### config.mk
export PLATFORM = asap7
export DESIGN_NAME = hazard_ctrl
export DESIGN_NICKNAME = d
export VERILOG_FILES = /design/src/rtl/hazard_ctrl_pkg.sv /design/src/rtl/hazard_perf_cnt.sv /design/src/rtl/hazard_ctrl.sv
export SDC_FILE = /design/constraint.sdc
export NUM_CORES = 1
export LEC_CHECK = 0
export BUFFER_PORTS_ARGS = -buffer_cell BUFx2_ASAP7_75t_R
export CAP_MARGIN = 10
export CORE_AREA = 1 1 5.8 5.6
export CORNER = BC
export DETAILED_ROUTE_END_ITERATION = 10
export DIE_AREA = 0 0 6.8 6.6
export PLACE_DENSITY_LB_ADDON = 0.15
export SYNTH_ARGS = -nofsm -noshare
export SYNTH_HDL_FRONTEND = slang
export SYNTH_HIERARCHICAL = 1
export SYNTH_MINIMUM_KEEP_SIZE = 0
export SYNTH_SLANG_ARGS = --single-unit
export TNS_END_PERCENT = 5
### constraint.sdc
# times in ps, capacitances in fF
create_clock -name clk -period 200 [get_ports clk]
set_input_delay 30 -clock clk [delete_from_list [all_inputs] [get_ports clk]]
set_output_delay 30 -clock clk [all_outputs]
set_load 2 [all_outputs]
### src/rtl/hazard_ctrl_pkg.sv
// hazard_ctrl_pkg
//   Shared types for the pipeline hazard controller: FSM state encoding,
//   the bundle of pipeline control outputs, and small helpers used by
//   hazard_ctrl to build that bundle.
//   Optional feature macro (used by hazard_ctrl): HAZARD_PERF_CNT_EN.
package hazard_ctrl_pkg;

   typedef enum logic {
      HZ_RUN      = 1'b0,
      HZ_MEM_WAIT = 1'b1
   } hz_state_e;

   // One field per pipeline control output, in port order.
   typedef struct packed {
      logic pc_stall;
      logic if_id_stall;
      logic id_ex_stall;
      logic ex_me_stall;
      logic id_ex_bubble;
      logic me_wb_bubble;
      logic if_id_flush;
      logic id_ex_flush;
   } hz_ctrl_t;

   localparam hz_ctrl_t HZ_CTRL_NONE = '0;

   // Whole-pipeline freeze for an outstanding data-memory access: every
   // register up to EX/MEM holds and a NOP enters MEM/WB.
   function automatic hz_ctrl_t hz_freeze();
      hz_ctrl_t c;
      c              = HZ_CTRL_NONE;
      c.pc_stall     = 1'b1;
      c.if_id_stall  = 1'b1;
      c.id_ex_stall  = 1'b1;
      c.ex_me_stall  = 1'b1;
      c.me_wb_bubble = 1'b1;
      return c;
   endfunction

   // Kill the two younger instructions behind a taken branch in EX.
   function automatic hz_ctrl_t hz_flush();
      hz_ctrl_t c;
      c             = HZ_CTRL_NONE;
      c.if_id_flush = 1'b1;
      c.id_ex_flush = 1'b1;
      return c;
   endfunction

   // Hold PC and IF/ID for one cycle while a NOP goes into ID/EX.
   function automatic hz_ctrl_t hz_load_use_stall();
      hz_ctrl_t c;
      c              = HZ_CTRL_NONE;
      c.pc_stall     = 1'b1;
      c.if_id_stall  = 1'b1;
      c.id_ex_bubble = 1'b1;
      return c;
   endfunction

   // A load in EX feeds a source the ID instruction actually reads.
   // x0 is never a real dependency.
   function automatic logic hz_load_use(
      input logic       ex_mem_read,
      input logic [4:0] ex_rd,
      input logic [4:0] id_rs1,
      input logic [4:0] id_rs2,
      input logic       id_use_rs1,
      input logic       id_use_rs2
   );
      return ex_mem_read && (ex_rd != 5'd0) &&
             ((id_use_rs1 && (ex_rd == id_rs1)) ||
              (id_use_rs2 && (ex_rd == id_rs2)));
   endfunction

endpackage

### src/rtl/hazard_perf_cnt.sv
// hazard_perf_cnt
//   Two free-running 32-bit event counters for hazard statistics.
//   Both wrap at 2^32 and clear on synchronous reset.
//   Ports:
//     clk, rst        clock, synchronous active-high reset
//     inc_stall       count one stall cycle
//     inc_flush       count one flush cycle
//     stall_cycles    stall-cycle count
//     flush_count     flush-cycle count
module hazard_perf_cnt (
   input  logic        clk,
   input  logic        rst,
   input  logic        inc_stall,
   input  logic        inc_flush,
   output logic [31:0] stall_cycles,
   output logic [31:0] flush_count
);

   logic [31:0] stall_q, stall_d;
   logic [31:0] flush_q, flush_d;

   always_comb begin
      stall_d = stall_q + {31'd0, inc_stall};
      flush_d = flush_q + {31'd0, inc_flush};
   end

   always_ff @(posedge clk) begin
      if (rst) begin
         stall_q <= '0;
         flush_q <= '0;
      end else begin
         stall_q <= stall_d;
         flush_q <= flush_d;
      end
   end

   assign stall_cycles = stall_q;
   assign flush_count  = flush_q;

endmodule

### src/rtl/hazard_ctrl.sv
// hazard_ctrl
//   Stall/flush controller for the 5-stage pipeline. Handles what the
//   forwarding path cannot: load-use (one-cycle bubble), multi-cycle
//   data-memory waits (full freeze), and taken branches resolved in EX
//   (flush IF/ID and ID/EX). Outputs are combinational from state and
//   inputs so they act in the same cycle as their cause.
//   Parameters:
//     MEM_TIMEOUT  wait cycles after which mem_timeout_err sets
//     CNT_W        wait counter width, 2^CNT_W > MEM_TIMEOUT
//   Ports:
//     clk, rst                     clock, synchronous active-high reset
//     id_rs1/id_rs2, id_use_rs1/2  ID-stage sources and their use flags
//     ex_rd, ex_mem_read           EX destination, EX is a load
//     ex_branch_taken              EX resolved a taken branch/jump
//     me_mem_req, dmem_ready       MEM access request / completion
//     pc_stall .. ex_me_stall      pipeline register holds
//     id_ex_bubble, me_wb_bubble   NOP insertion
//     if_id_flush, id_ex_flush     pipeline register clears
//     mem_timeout_err              sticky memory timeout flag
//   Optional (macro HAZARD_PERF_CNT_EN):
//     stall_cycles, flush_count    32-bit performance counters
module hazard_ctrl
   import hazard_ctrl_pkg::*;
#(
   parameter int unsigned MEM_TIMEOUT = 16,
   parameter int unsigned CNT_W       = 5
) (
   input  logic       clk,
   input  logic       rst,
   input  logic [4:0] id_rs1,
   input  logic [4:0] id_rs2,
   input  logic       id_use_rs1,
   input  logic       id_use_rs2,
   input  logic [4:0] ex_rd,
   input  logic       ex_mem_read,
   input  logic       ex_branch_taken,
   input  logic       me_mem_req,
   input  logic       dmem_ready,
   output logic       pc_stall,
   output logic       if_id_stall,
   output logic       id_ex_stall,
   output logic       ex_me_stall,
   output logic       id_ex_bubble,
   output logic       me_wb_bubble,
   output logic       if_id_flush,
   output logic       id_ex_flush,
   output logic       mem_timeout_err
`ifdef HAZARD_PERF_CNT_EN
   ,
   output logic [31:0] stall_cycles,
   output logic [31:0] flush_count
`endif
);

   localparam logic [CNT_W-1:0] CNT_ONE     = CNT_W'(1);
   localparam logic [CNT_W-1:0] CNT_TIMEOUT = CNT_W'(MEM_TIMEOUT);

   hz_state_e        state_q, state_d;
   logic [CNT_W-1:0] wait_cnt_q, wait_cnt_d;
   logic             flush_pend_q, flush_pend_d;
   logic             err_q, err_d;
   hz_ctrl_t         ctrl;

   logic mem_wait;
   logic load_use;

   assign mem_wait = me_mem_req && !dmem_ready;
   assign load_use = hz_load_use(ex_mem_read, ex_rd, id_rs1, id_rs2,
                                 id_use_rs1, id_use_rs2);

   always_comb begin
      state_d      = state_q;
      wait_cnt_d   = wait_cnt_q;
      flush_pend_d = flush_pend_q;
      err_d        = err_q;
      ctrl         = HZ_CTRL_NONE;

      unique case (state_q)
         HZ_RUN: begin
            if (mem_wait) begin
               ctrl         = hz_freeze();
               state_d      = HZ_MEM_WAIT;
               wait_cnt_d   = CNT_ONE;
               // A branch resolved in the entry cycle is replayed as a
               // flush when memory completes; the frozen pipeline keeps
               // the wrong-path instructions in place until then.
               flush_pend_d = ex_branch_taken;
               if (CNT_ONE >= CNT_TIMEOUT) begin
                  err_d = 1'b1;
               end
            end else if (ex_branch_taken) begin
               ctrl = hz_flush();
            end else if (load_use) begin
               ctrl = hz_load_use_stall();
            end
         end

         HZ_MEM_WAIT: begin
            if (!dmem_ready) begin
               ctrl = hz_freeze();
               if (wait_cnt_q != '1) begin
                  wait_cnt_d = wait_cnt_q + CNT_ONE;
               end
               // Flag and counter update on the same edge, so the flag is
               // visible from the first cycle the count equals the limit.
               if (wait_cnt_d >= CNT_TIMEOUT) begin
                  err_d = 1'b1;
               end
            end else begin
               if (flush_pend_q) begin
                  ctrl = hz_flush();
               end
               flush_pend_d = 1'b0;
               state_d      = HZ_RUN;
               wait_cnt_d   = '0;
            end
         end

         default: begin
            state_d = HZ_RUN;
         end
      endcase

      if (rst) begin
         ctrl = HZ_CTRL_NONE;
      end
   end

   always_ff @(posedge clk) begin
      if (rst) begin
         state_q      <= HZ_RUN;
         wait_cnt_q   <= '0;
         flush_pend_q <= 1'b0;
         err_q        <= 1'b0;
      end else begin
         state_q      <= state_d;
         wait_cnt_q   <= wait_cnt_d;
         flush_pend_q <= flush_pend_d;
         err_q        <= err_d;
      end
   end

   assign pc_stall        = ctrl.pc_stall;
   assign if_id_stall     = ctrl.if_id_stall;
   assign id_ex_stall     = ctrl.id_ex_stall;
   assign ex_me_stall     = ctrl.ex_me_stall;
   assign id_ex_bubble    = ctrl.id_ex_bubble;
   assign me_wb_bubble    = ctrl.me_wb_bubble;
   assign if_id_flush     = ctrl.if_id_flush;
   assign id_ex_flush     = ctrl.id_ex_flush;
   assign mem_timeout_err = rst ? 1'b0 : err_q;

`ifdef HAZARD_PERF_CNT_EN
   hazard_perf_cnt u_perf (
      .clk          (clk),
      .rst          (rst),
      .inc_stall    (ctrl.pc_stall),
      .inc_flush    (ctrl.if_id_flush),
      .stall_cycles (stall_cycles),
      .flush_count  (flush_count)
   );
`endif

endmodule
# After elaboration in Yosys (flattened, before gate mapping)

Cells that the tools add are included.

Register bits after elaboration: 8
Latch bits: 0
RAM bits: 0
Bits in read-only memories: 0
Input bits: 23
Memories kept: 0

$add $sub $neg: 1
Multiply operators: 0
Divide/modulo/power cells: 0
Order comparisons: 1
Equality and inequality tests: 5
Shift operators: 0
Muxes and demuxes: 20
Bitwise gates (word level): 2
Reduce and logical (&&, ||, !) cells: 10

Operators by type and width:

| cell                                                          | count |
|---|---|
| 8-bit two-way mux                                             | 5 |
| 5-bit two-way mux                                             | 5 |
| 8-bit one-hot mux with 2 select lines                         | 1 |
| 5-bit == test                                                 | 2 |
| 5-bit one-hot mux with 2 select lines                         | 1 |
| 5-bit by 1-bit adder with 5-bit output, second input constant | 1 |
| 5-bit >= comparator, second input constant                    | 1 |
| 1-bit logical AND                                             | 5 |
| 1-bit two-way mux                                             | 5 |
| 5-bit inequality test, second input constant                  | 1 |
| 5-bit nonzero test                                            | 1 |
| 2-bit inequality test, second input constant                  | 2 |
| 1-bit one-hot mux with 2 select lines                         | 2 |
| 3-bit AND reduction                                           | 1 |
| 2-bit two-way mux                                             | 1 |
| 1-bit inverter                                                | 2 |
| 2-bit AND reduction                                           | 1 |
| 1-bit zero test                                               | 1 |
| 1-bit logical OR                                              | 1 |

# Logic depth before layout (Yosys ltp)

Gate-level depths: netlist (run 1).

Depth after elaboration: 9
Mapped depth: 6
Mapped depth without buffers: 4

# Worst setup path before layout (run 1)

No wires, ideal clock.

Kind: register to output
From: register state_q
To: output if_id_flush
Arrival time: 139.3 ps
Data required time: 170.0 ps
Path slack: 30.7 ps
Stages on the path, launching flop included: 7
Path through: DFFHQNx1 > BUFx3 > OA21x2 > BUFx2 > AO32x1 > AND2x2 > BUFx2

Cells in the longest elaborated chain, start to end: 3

RTL lines:

| item                                      | line               | text |
|---|---|---|
| start: declaration                        | hazard_ctrl.sv:58  | `hz_state_e state_q, state_d;` |
| start signal: assignment                  | hazard_ctrl.sv:136 | `state_q <= state_d;` |
| 1-bit inverter                            | n/a                |  |
| 8-bit one-hot mux with 2 select lines (*) | hazard_ctrl.sv:78  | `unique case (state_q)` |
| 8-bit two-way mux (*)                     | hazard_ctrl.sv:124 | `if (rst) begin` |
| end: declaration                          | hazard_ctrl.sv:45  | `output logic if_id_flush,` |

Every way passes the cells marked *; elsewhere a longest branch is shown, timed or not.

# Worst setup path after layout (run 1)

From: register state_q
To: output id_ex_flush

Cells in the longest elaborated chain, start to end: 3

RTL lines:

| item                                      | line               | text |
|---|---|---|
| 1-bit inverter                            | n/a                |  |
| 8-bit one-hot mux with 2 select lines (*) | hazard_ctrl.sv:78  |  |
| 8-bit two-way mux (*)                     | hazard_ctrl.sv:124 |  |
| end: declaration                          | hazard_ctrl.sv:46  | `output logic id_ex_flush,` |

Marked as above.

==> results of run 1 <==
## sequential cells by signal, indices dropped and copies added, names as in the netlist
| register | cells |
|---|---|
| state_q | 1 |
| err_q | 1 |
| wait_cnt_q | 5 |
| flush_pend_q | 1 |
## power by group
group | leakage [nW] | internal, mW | switching (mW)
registers | 1.35 | 0.0627 | 0.00272
logic | 5.98 | 0.0277 | 0.0188
clock network | 0.130 | 0.0200 | 0.0192
total | 7.46 | 0.110 | 0.0407
## critical path, stage by stage (launching register included)
cell and delay (ps):
DFFHQNx2 53, OA21x2 26, AO32x1 26, AND2x2 15, BUFx2 15
## what timing repair did
action | in CTS | in global routing
endpoints found under the hold margin | 0 | 0
gates resized for setup | 0 | 1
endpoints found under the setup margin | 0 | 2
## cells in the mapped netlist
cell type,count
AO221x1,1
AOI21x1,1
NOR2x1,6
AND5x1,1
XNOR2x2,9
OR2x2,2
DFFHQNx1,8
OA211x2,3
AND2x2,2
OR3x1,3
XNOR2x1,1
BUFx2,6
AND3x1,3
AO32x1,1
OR5x1,2
BUFx3,1
AO33x2,1
OAI21x1,2
OA21x2,5
AND4x1,2
NAND2x1,1
AO21x1,5
OR4x1,2
INVx1,11
## final cells by class
cell class                      count  area, sq um
Fill cell                         127         8.37
Timing Repair Buffer               31         2.26
Multi-Input combinational cell     53         5.92
Inverter                           11        0.481
Sequential cell                     8         2.35
Clock buffer                        3        0.219
Tap cell                           32        0.933
## path summary, 6_finish.rpt
path,start,to,slack [ps],cells past startpoint
worst max-delay path,state_q,id_ex_flush,6,4
worst max register to register,wait_cnt_q[0],err_q,59,4
worst min register to register,err_q,err_q,38,1
worst min-delay path,rst,err_q,15,2
## metrics by stage
step | hold slack, ps | power (mW) | instance area (sq um)
after floorplan | 36.7 | 0.0987 | 9.26
after global placement | 37.5 | 0.114 | 11.9
after detailed placement | 37.8 | 0.114 | 11.9
after CTS | 14.6 | 0.152 | 12.1
after global routing | 15.0 | 0.156 | 12.2
final | 14.8 | 0.151 | 12.2
## metal layers
metal  GRT usage (%)  part of all wire (%)
M2              12.4                    38
M3              8.50                    39
M4              3.63                    11
M5              3.80                    11
M6                 0                     0
M7                 0                     0
## cells by family (layout without fill, tap and decap cells)
logic type,after synthesis,in the layout,share of synthesized area (%)
flops,8,8,25.2
compound gates,19,19,22.2
simple gates,24,24,24.3
xor+xnor,10,10,17.5
buf+inv,18,45,10.9
## placed cells by master (no fill, tap or decap)
master    Yosys  final
INVx1        11     11
AO21x1        5      5
OR2x2         2      2
AND3x1        3      3
OR3x1         3      3
AND5x1        1      1
NOR2x1        6      6
AND2x2        2      2
XNOR2x1       1      1
NAND2x1       1      1
DFFHQNx1      8      7
OR4x1         2      2
AO32x1        1      1
AO33x2        1      1
DFFHQNx2      0      1
AOI21x1       1      1
OA211x2       3      3
BUFx2         6     34
XNOR2x2       9      9
OR5x1         2      2
OA21x2        5      5
AND4x1        2      2
OAI21x1       2      2
AO221x1       1      1
==> metrics.md, run 1 <==
| Metric | Value |
|---|---|
| Status | finished, final reports clean |
| DRT iter0 DRCs | 8 |
| CORE AREA | 20.5 sq um |
| Synth Warn # | 32 |
| Pwr/cell area | 12400 mW/mm^2 |
| Least-Margin Pin Slew | 42.3 ps |
| Global-route wire length before repair | 311 um |
| DIE HEIGHT | 6.60 um |
| Critical path data arrival time | 164 ps |
| Cell Area, Synth | 9.26 sq um |
| Vias post-DR | 749 |
| Die Width | 6.80 um |
| RSZ-0062 raised after global routing | false |
| Hold WC Path Type | in2reg |
| Synth Instances | 79 |
| Post-CTS setup buffers | 0 |
| Pin count of the biggest net entering global routing | 9 |
| # DRC | 0 |
| Synth top area share | 25.2% |
| Worst setup EP type | output pin |
| Max-slew violation count | 0 |
| Placed instance count | 135 |
| Layout cell share with drive strength beyond 1 | 53.8% |
| Synth unique cells | 24 |
| Min cycle time layout | 194 ps |
| Clock Skew | 1.15 ps |
| Syn Nets | 102 |
| Worst slew margin | 86.8% |
| Req. time, crit path | 170 ps |
| Diode count | 0 |
| Setup violations, final | 0 |
| IO Pins | 32 |
| Initial Util | 45.1% |
| M3 wire length | 71 um |
| Num rows | 16 |
| GRT Util Overall | 5.63% |
| Worst-Skew Late Latency | 27 ps |
| TritonCTS clock tree | built |
| Fin nets | 131 |
| Area contributors post-synth | DFFHQNx1 25%, XNOR2x2 16%, NOR2x1 5.7% |
| Routed Antenna Nets | 0 |
| Clk pin slew, worst setup/hold paths | 11 ps |
| Final Hold Fails | 0 |
| Crit Path Max Fanout | 8 |
| HPWL Detailed | 161 um |
| CP Launch Type | flip-flop |
| Gpl congestion | 0.474 |
| Syn_area_per_cell | 0.117 sq um |
| Final WL | 183 um |
| Dominant cell type by area after synthesis | DFFHQNx1 |
| Path type of the worst setup path | reg2out |
| Average wire per standard cell | 1.33 um |
| #FFs+latches synth | 8 |
| WL M2 | 70 um |
| Setup_tns | 0 ps |
| Post-synthesis sequential area ratio | 25.2% |
| Max Root-Sink Buffers | 2 |
| Non-Filler Instances | 138 |
| DIE AREA | 44.9 sq um |
| Root buffer cell | BUFx2 |
| Worst slack at placement | 16.2 ps |
| M4 wire length | 20 um |
| Max Freq | 5.17 GHz |
| GRT Residual Overflow | 0 |
| Leakage | 7.46 nW |
| Final Core Density | 59.2% |
| H-Tree Depth | 1 |
| Setup WS post-layout | 6.39 ps |
| CTS Sinks | 8 |
| Pre-antenna DRT Iters | 3 |
| Vias/cell | 5.43 |
| Worst vdd ir | 4.39 mV |
| Final period utilization | 96.8% |
| Total of max-cap violations | 0 |
| Clock buffer count from CTS | 3 |
| Hold_buf cts | 0 |
| IO Port Bufs | 31 |
| Area grow syn2layout | 31.3% |
| Vias in the first global route | 762 |
(Power assumes the default switching activity.)
==> run 2: changes to the inputs <==
CELL_PAD_IN_SITES_DETAIL_PLACEMENT = 1   (was default)
CELL_PAD_IN_SITES_GLOBAL_PLACEMENT = 1   (was default)
CORE_AREA = 1 1 6.6 6.2   (was 1 1 5.8 5.6)
DIE_AREA = 0 0 7.6 7.2   (was 0 0 6.8 6.6)
SETUP_SLACK_MARGIN = 40.0   (was default)
==> run 2 against run 1 <==
Effect of this change:
- design area grew 5.9%
- largest power group unchanged
- setup slack gained 13 ps
- core utilization shrank 12 points
- wire length grew 15%
- sequential share of layout area shrank 1.1 points
==> metrics.md, run 2 (synthesis results as in run 1) <==
| Metric | Value |
|---|---|
| Area grow syn2layout | 39.1% |
| Hold_buf cts | 0 (unchanged) |
| Max-slew violation count | 0 (unchanged) |
| Worst setup EP type | output pin |
| Area after DPL | 12.1 sq um (+1.1%) |
| RSZ-0062 raised after global routing | true |
| Cell area after layout | 12.9 sq um (+5.9%) |
| Pwr/cell area | 12200 mW/mm^2 (-2.1%) |
| M3 usage | 9.18% (+0.67 points) |
| Crit Path Max Fanout | 3 (-5) |
| Routed Antenna Nets | 0 (unchanged) |
| Most frequent cells in the layout | 30 x BUFx2, 9 x INVx1, 9 x XNOR2x2, 7 x DFFHQNx1 |
| Worst-Skew Late Latency | 28 ps (about the same) |
| Commonest non-fill, non-tap cell in the layout | BUFx2 |
| DIE AREA | 54.7 sq um (+22%) |
| Die Width | 7.60 um (+12%) |
| Total of max-cap violations | 0 (unchanged) |
| CTS Sinks | 8 (unchanged) |
| Total Power | 0.157 mW (+3.6%) |
| Max Root-Sink Buffers | 2 (unchanged) |
| Clk pin slew, worst setup/hold paths | 11 ps (about the same) |
| Vias in the first global route | 894 (+17%) |
| Max reg flops | 5 (unchanged) |
| Layout cell share with drive strength beyond 1 | 58.7% (+4.9 points) |
| IO Port Bufs | 31 (unchanged) |
| Global-route wire length before repair | 349 um (+12%) |
| Reg with most FFs | wait_cnt_q |
| Status | finished, final reports clean |
| Min cycle time layout | 181 ps (-12.9 ps) |
| Least-Margin Pin Slew | 45.7 ps (+3.35 ps) |
| M2 Use GR | 9.34% (-3.0 points) |
| Fill count | 197 (+55%) |
| Final Core Density | 47.6% (-12 points) |
| Most Crowded Layer GR | M2 |
| Max Freq | 5.53 GHz (+7.1%) |
| Worst slew margin | 85.7% (-1.0 points) |
| Diode count | 0 (unchanged) |
| Path type of the worst setup path | in2out |
| Fin nets | 134 (+2.3%) |
| Pin count of the biggest net entering global routing | 9 (unchanged) |
| Num rows | 18 (+2) |
| H-Tree Depth | 1 (unchanged) |
| DIE HEIGHT | 7.20 um (+9.1%) |
| HPWL Detailed | 180 um (+11%) |
| Final Hold Fails | 0 (unchanged) |
| Setup violations, final | 0 (unchanged) |
| Setup_tns | 0 ps (unchanged) |
| Leakage | 8.11 nW (+8.7%) |
| Hold WC Path Type | in2reg |
| IO Pins | 32 (unchanged) |
| Clock buffer count from CTS | 3 (unchanged) |
| Initial Util | 34.2% (-11 points) |
| GRT M4 Usage | 3.30% (-0.32 points) |
| DRT iter0 DRCs | 27 (+19) |
| CORE AREA | 27.0 sq um (+32%) |
| Req. time, crit path | 170 ps (about the same) |
| # DRC | 0 (unchanged) |
| Average wire per standard cell | 1.45 um (+9.2%) |
| Final period utilization | 90.4% (-6.4 points) |
| TritonCTS clock tree | built |
| Vias post-DR | 786 (+4.9%) |
| GRT Util Overall | 5.12% (-0.51 points) |
| CP Launch Type | input pin |
| GRT Residual Overflow | 0 (unchanged) |
| Vias/cell | 5.42 (-0.13%) |
| Critical path data arrival time | 151 ps (-13 ps) |
| Clock Skew | 1.34 ps (+0.184 ps) |
| Final WL | 210 um (+15%) |
| Root buffer cell | BUFx2 |
| Worst vdd ir | 3.94 mV (-10%) |
| Pre-antenna DRT Iters | 2 (-1) |
| Gpl congestion | 0.497 (+4.8%) |
[run 2: report_power, final]
| group | leakage (nW) | switching, mW | internal (mW) | total (mW) |
|---|---|---|---|---|
| Combinational | 6.62 | 0.0203 | 0.0306 | 0.0509 |
| Sequential | 1.35 | 0.00257 | 0.0626 | 0.0652 |
| Clock | 0.130 | 0.0204 | 0.0201 | 0.0405 |
[run 2: worst max-delay path: stages]
cell and delay [ps]:
BUFx2 14, XNOR2x2 25, AND4x1 12, AO33x2 27
OA211x2 27, BUFx3 14
[run 2: layout make-up]
cell class              count  area [sq um]  share of cell area, %
clock buffers               3         0.219                   1.70
inverters                  11         0.510                   3.96
multi-input cells          53          6.11                   47.5
flip-flops and latches      8          2.35                   18.2
well taps                  36          1.05                   8.15
repair buffers             34          2.64                   20.5
[run 2: metrics by stage]
| step | instances | hold WS [ps] | worst slack, ps |
|---|---|---|---|
| global placement | 139 | 37.7 | 16.5 |
| CTS | 145 | 14.7 | 19.2 |
| floorplan | 79 | 36.7 | 39.2 |
| finish | 145 | 15.1 | 19.3 |
| global route | 145 | 14.0 | 16.7 |
| detailed placement | 139 | 38.3 | 16.6 |
[run 2: final timing paths]
kind         cells past startpoint      endpoint  slack [ps]          start
max                              6  id_ex_bubble          19       ex_rd[1]
min                              2         err_q          15            rst
max reg2reg                      4         err_q          55  wait_cnt_q[0]
min reg2reg                      1         err_q          38          err_q
[run 2: what timing repair did]
item	4_1_cts	5_1_grt
gates resized for setup	8	1
pin swaps	1	2
endpoints found under the setup margin	8	8
setup buffers	3	0
[run 2: per-layer routing]
layer / share of wire [%] / vias up / wire length [um]
M1: - / 330 / -
M2: 38 / 390 / 80
M3: 42 / 41 / 89
M4: 8.6 / 25 / 18
M5: 10 / 0 / 21
M6: 0 / 0 / 0
M7: 0 / - / 0
==> run 3: changes to the inputs <==
CORE_AREA = 1 1 6.9 6.5   (was 1 1 6.6 6.2)
DIE_AREA = 0 0 7.9 7.5   (was 0 0 7.6 7.2)
clock period = 150 ps   (was 200 ps; I/O delays follow)
==> run 3 against run 2 <==
Effect of this change:
- the flow now finishes with violations (negative setup slack)
- sequential share of layout area down 1.4 points
- combinational power up 53%
- design area up 7.5%
- total power up 38%
- critical path depth down 2
- sequential power up 31%
- count of clock-buffer cells in the layout unchanged
- clock power up 32%
- clock skew about the same
- register-to-register slack worse by 51 ps
- worst hold slack better by 3.4 ps
- critical endpoint is now id_ex_flush
- largest power group unchanged
==> metrics.md, run 3 (synthesis results as in run 1) <==
| Metric | Value |
|---|---|
| Most frequent cells in the layout | 23 x BUFx3, 21 x BUFx2, 10 x INVx1, 9 x XNOR2x2, 8 x DFFHQNx1 |
| Max Root-Sink Buffers | 2 (unchanged) |
| Pin count of the biggest net entering global routing | 9 (unchanged) |
| Fill count | 235 (+19%) |
| DIE HEIGHT | 7.50 um (+4.2%) |
| Worst setup EP type | output pin |
| Setup WS post-layout | -15.7 ps (-35.0 ps) |
| Global-route wire length before repair | 378 um (+8.3%) |
| GRT Util Overall | 5.17% (+0.053 points) |
| CTS Sinks | 8 (unchanged) |
| Critical path data arrival time | 143 ps (-8 ps) |
| HPWL Detailed | 186 um (+3.3%) |
| Reg power frac | 39.4% (-2.2 points) |
| Hold WC Path Type | in2reg |
| Area grow syn2layout | 49.5% |
| Total of max-cap violations | 0 (unchanged) |
| DRT iter0 DRCs | 2 (-93%) |
| Gpl congestion | 0.473 (-4.8%) |
| Final WL | 217 um (+3.3%) |
| Commonest non-fill, non-tap cell in the layout | BUFx3 |
| Max-slew violation count | 0 (unchanged) |
| Layout cell share with drive strength beyond 1 | 61.0% (+2.3 points) |
| TritonCTS clock tree | built |
| Initial Util | 29.4% (-4.9 points) |
| Failing checks | negative setup slack |
| Max reg flops | 5 (unchanged) |
| Routed Antenna Nets | 0 (unchanged) |
| Least-Margin Pin Slew | 32.1 ps (-13.5 ps) |
| Status | complete, but fails checks |
| M3 wire length | 80 um (-10%) |
| Crit Path Max Fanout | 5 (+2) |
| Leakage | 9.33 nW (+15%) |
| Clk pin slew, worst setup/hold paths | 11 ps (about the same) |
| Reg with most FFs | wait_cnt_q |
| Vias in the first global route | 916 (+2.5%) |
| Pre-antenna DRT Iters | 2 (unchanged) |
| Min cycle time layout | 166 ps |
| DIE AREA | 59.3 sq um (+8.3%) |
| M4 wire length | 18 um (unchanged) |
| H-Tree Depth | 1 (unchanged) |
| IO Port Bufs | 31 (unchanged) |
| Final Hold Fails | 0 (unchanged) |
| Average wire per standard cell | 1.37 um (-5.2%) |
| Max Freq | 6.03 GHz |
| Switching share of power | 27.0% (-0.64 points) |
| IO Pins | 32 (unchanged) |
| Path type of the worst setup path | reg2out |
| Area after DPL | 12.9 sq um (+6.7%) |
| Final period utilization | 110% |
| Clock buffer count from CTS | 3 (unchanged) |
| Vias/cell | 5.15 (-5.0%) |
| Diode count | 0 (unchanged) |
| Internal | 0.158 mW (+40%) |
| Clock Skew | 1.36 ps (+0.0252 ps) |
| CORE AREA | 31.5 sq um (+17%) |
| Root buffer cell | BUFx2 |
| RSZ-0062 raised after global routing | true |
| Footprint of the multi-input gates | 6.01 sq um (-1.7%) |
| Setup_tns | -98.6 ps (-98.6 ps) |
| Num rows | 20 (+2) |
| Setup violations, final | 8 (+8) |
| Worst-Skew Late Latency | 28 ps (about the same) |
| Final Core Density | 43.9% (-3.7 points) |
| GRT Residual Overflow | 0 (unchanged) |
| Reg area | 2.33 sq um (-0.62%) |
| Final Hold Slack | 18.6 ps (+3.42 ps) |
| Req. time, crit path | 128 ps (-43 ps) |
| Vias post-DR | 814 (+3.6%) |
| Pwr/cell area | 15700 mW/mm^2 (+29%) |
| Cell area after layout | 13.8 sq um (+7.5%) |
| Worst slew margin | 90.0% (+4.2 points) |
| P_sw | 0.0585 mW (+35%) |
| Die Width | 7.90 um (+3.9%) |
| Comb pwr share | 36.0% (+3.5 points) |
| Fin nets | 143 (+6.7%) |
| Clock share of power | 24.6% (-1.2 points) |
| Worst vdd ir | 8.42 mV (+110%) |
| # DRC | 0 (unchanged) |
| WL M2 | 97 um (+21%) |
| CP Launch Type | flip-flop |
## run 3: through the flow
step,setup WS [ps],cells,power (mW)
after floorplan,-3.38,79,0.133
after global placement,-19.2,151,0.157
after global routing,-20.6,158,0.224
after detailed placement,-19.3,151,0.157
after CTS,-16.1,158,0.219
final,-15.7,158,0.217
## run 3: path summary, 6_finish.rpt
check	slack, ps	depth (start not counted)	end	from
min	19	3	err_q	rst
max reg2reg	4	5	wait_cnt_q[2]	state_q
min reg2reg	37	1	err_q	err_q
max	-16	4	id_ex_flush	state_q
## run 3: worst max-delay path: stages (launching register included)
cell and delay (ps):
DFFHQNx1 46, OA21x2 19, AO32x1 21, AND2x2 15, BUFx3 14
## run 3: timing repair
| item | in CTS | in global routing |
|---|---|---|
| endpoints found under the setup margin | 16 | 16 |
| pin swaps | 15 | 9 |
| resized for setup | 20 | 1 |
| setup buffers | 4 | 0 |
| hold buffers | 0 | 0 |
| hold endpoints to repair | 0 | 0 |
## run 3: area by class of cell
type | instances | area share (%)
Multi-Input combinational cell | 53 | 43.4
Timing Repair Buffer | 43 | 26.1
Sequential cell | 8 | 16.9
Tap cell | 40 | 8.43
Inverter | 11 | 3.58
Clock buffer | 3 | 1.58
## run 3: metal layers
metal / vias to the layer above / GRT usage, % / part of all wire (%)
M1: 347 / - / -
M2: 410 / 11.2 / 45
M3: 35 / 8.29 / 37
M4: 22 / 3.00 / 8.3
M5: 0 / 3.50 / 9.7
M6: 0 / 0 / 0
M7: - / 0 / 0
## run 3: power by group through the flow
stage | sequential, mW | combinational [mW] | clock (mW)
after floorplan | 0.0881 | 0.0451 | 0
after global routing | 0.0854 | 0.0813 | 0.0575
after global placement | 0.0878 | 0.0694 | 0
after CTS | 0.0853 | 0.0783 | 0.0550
after detailed placement | 0.0877 | 0.0694 | 0
final | 0.0854 | 0.0780 | 0.0534
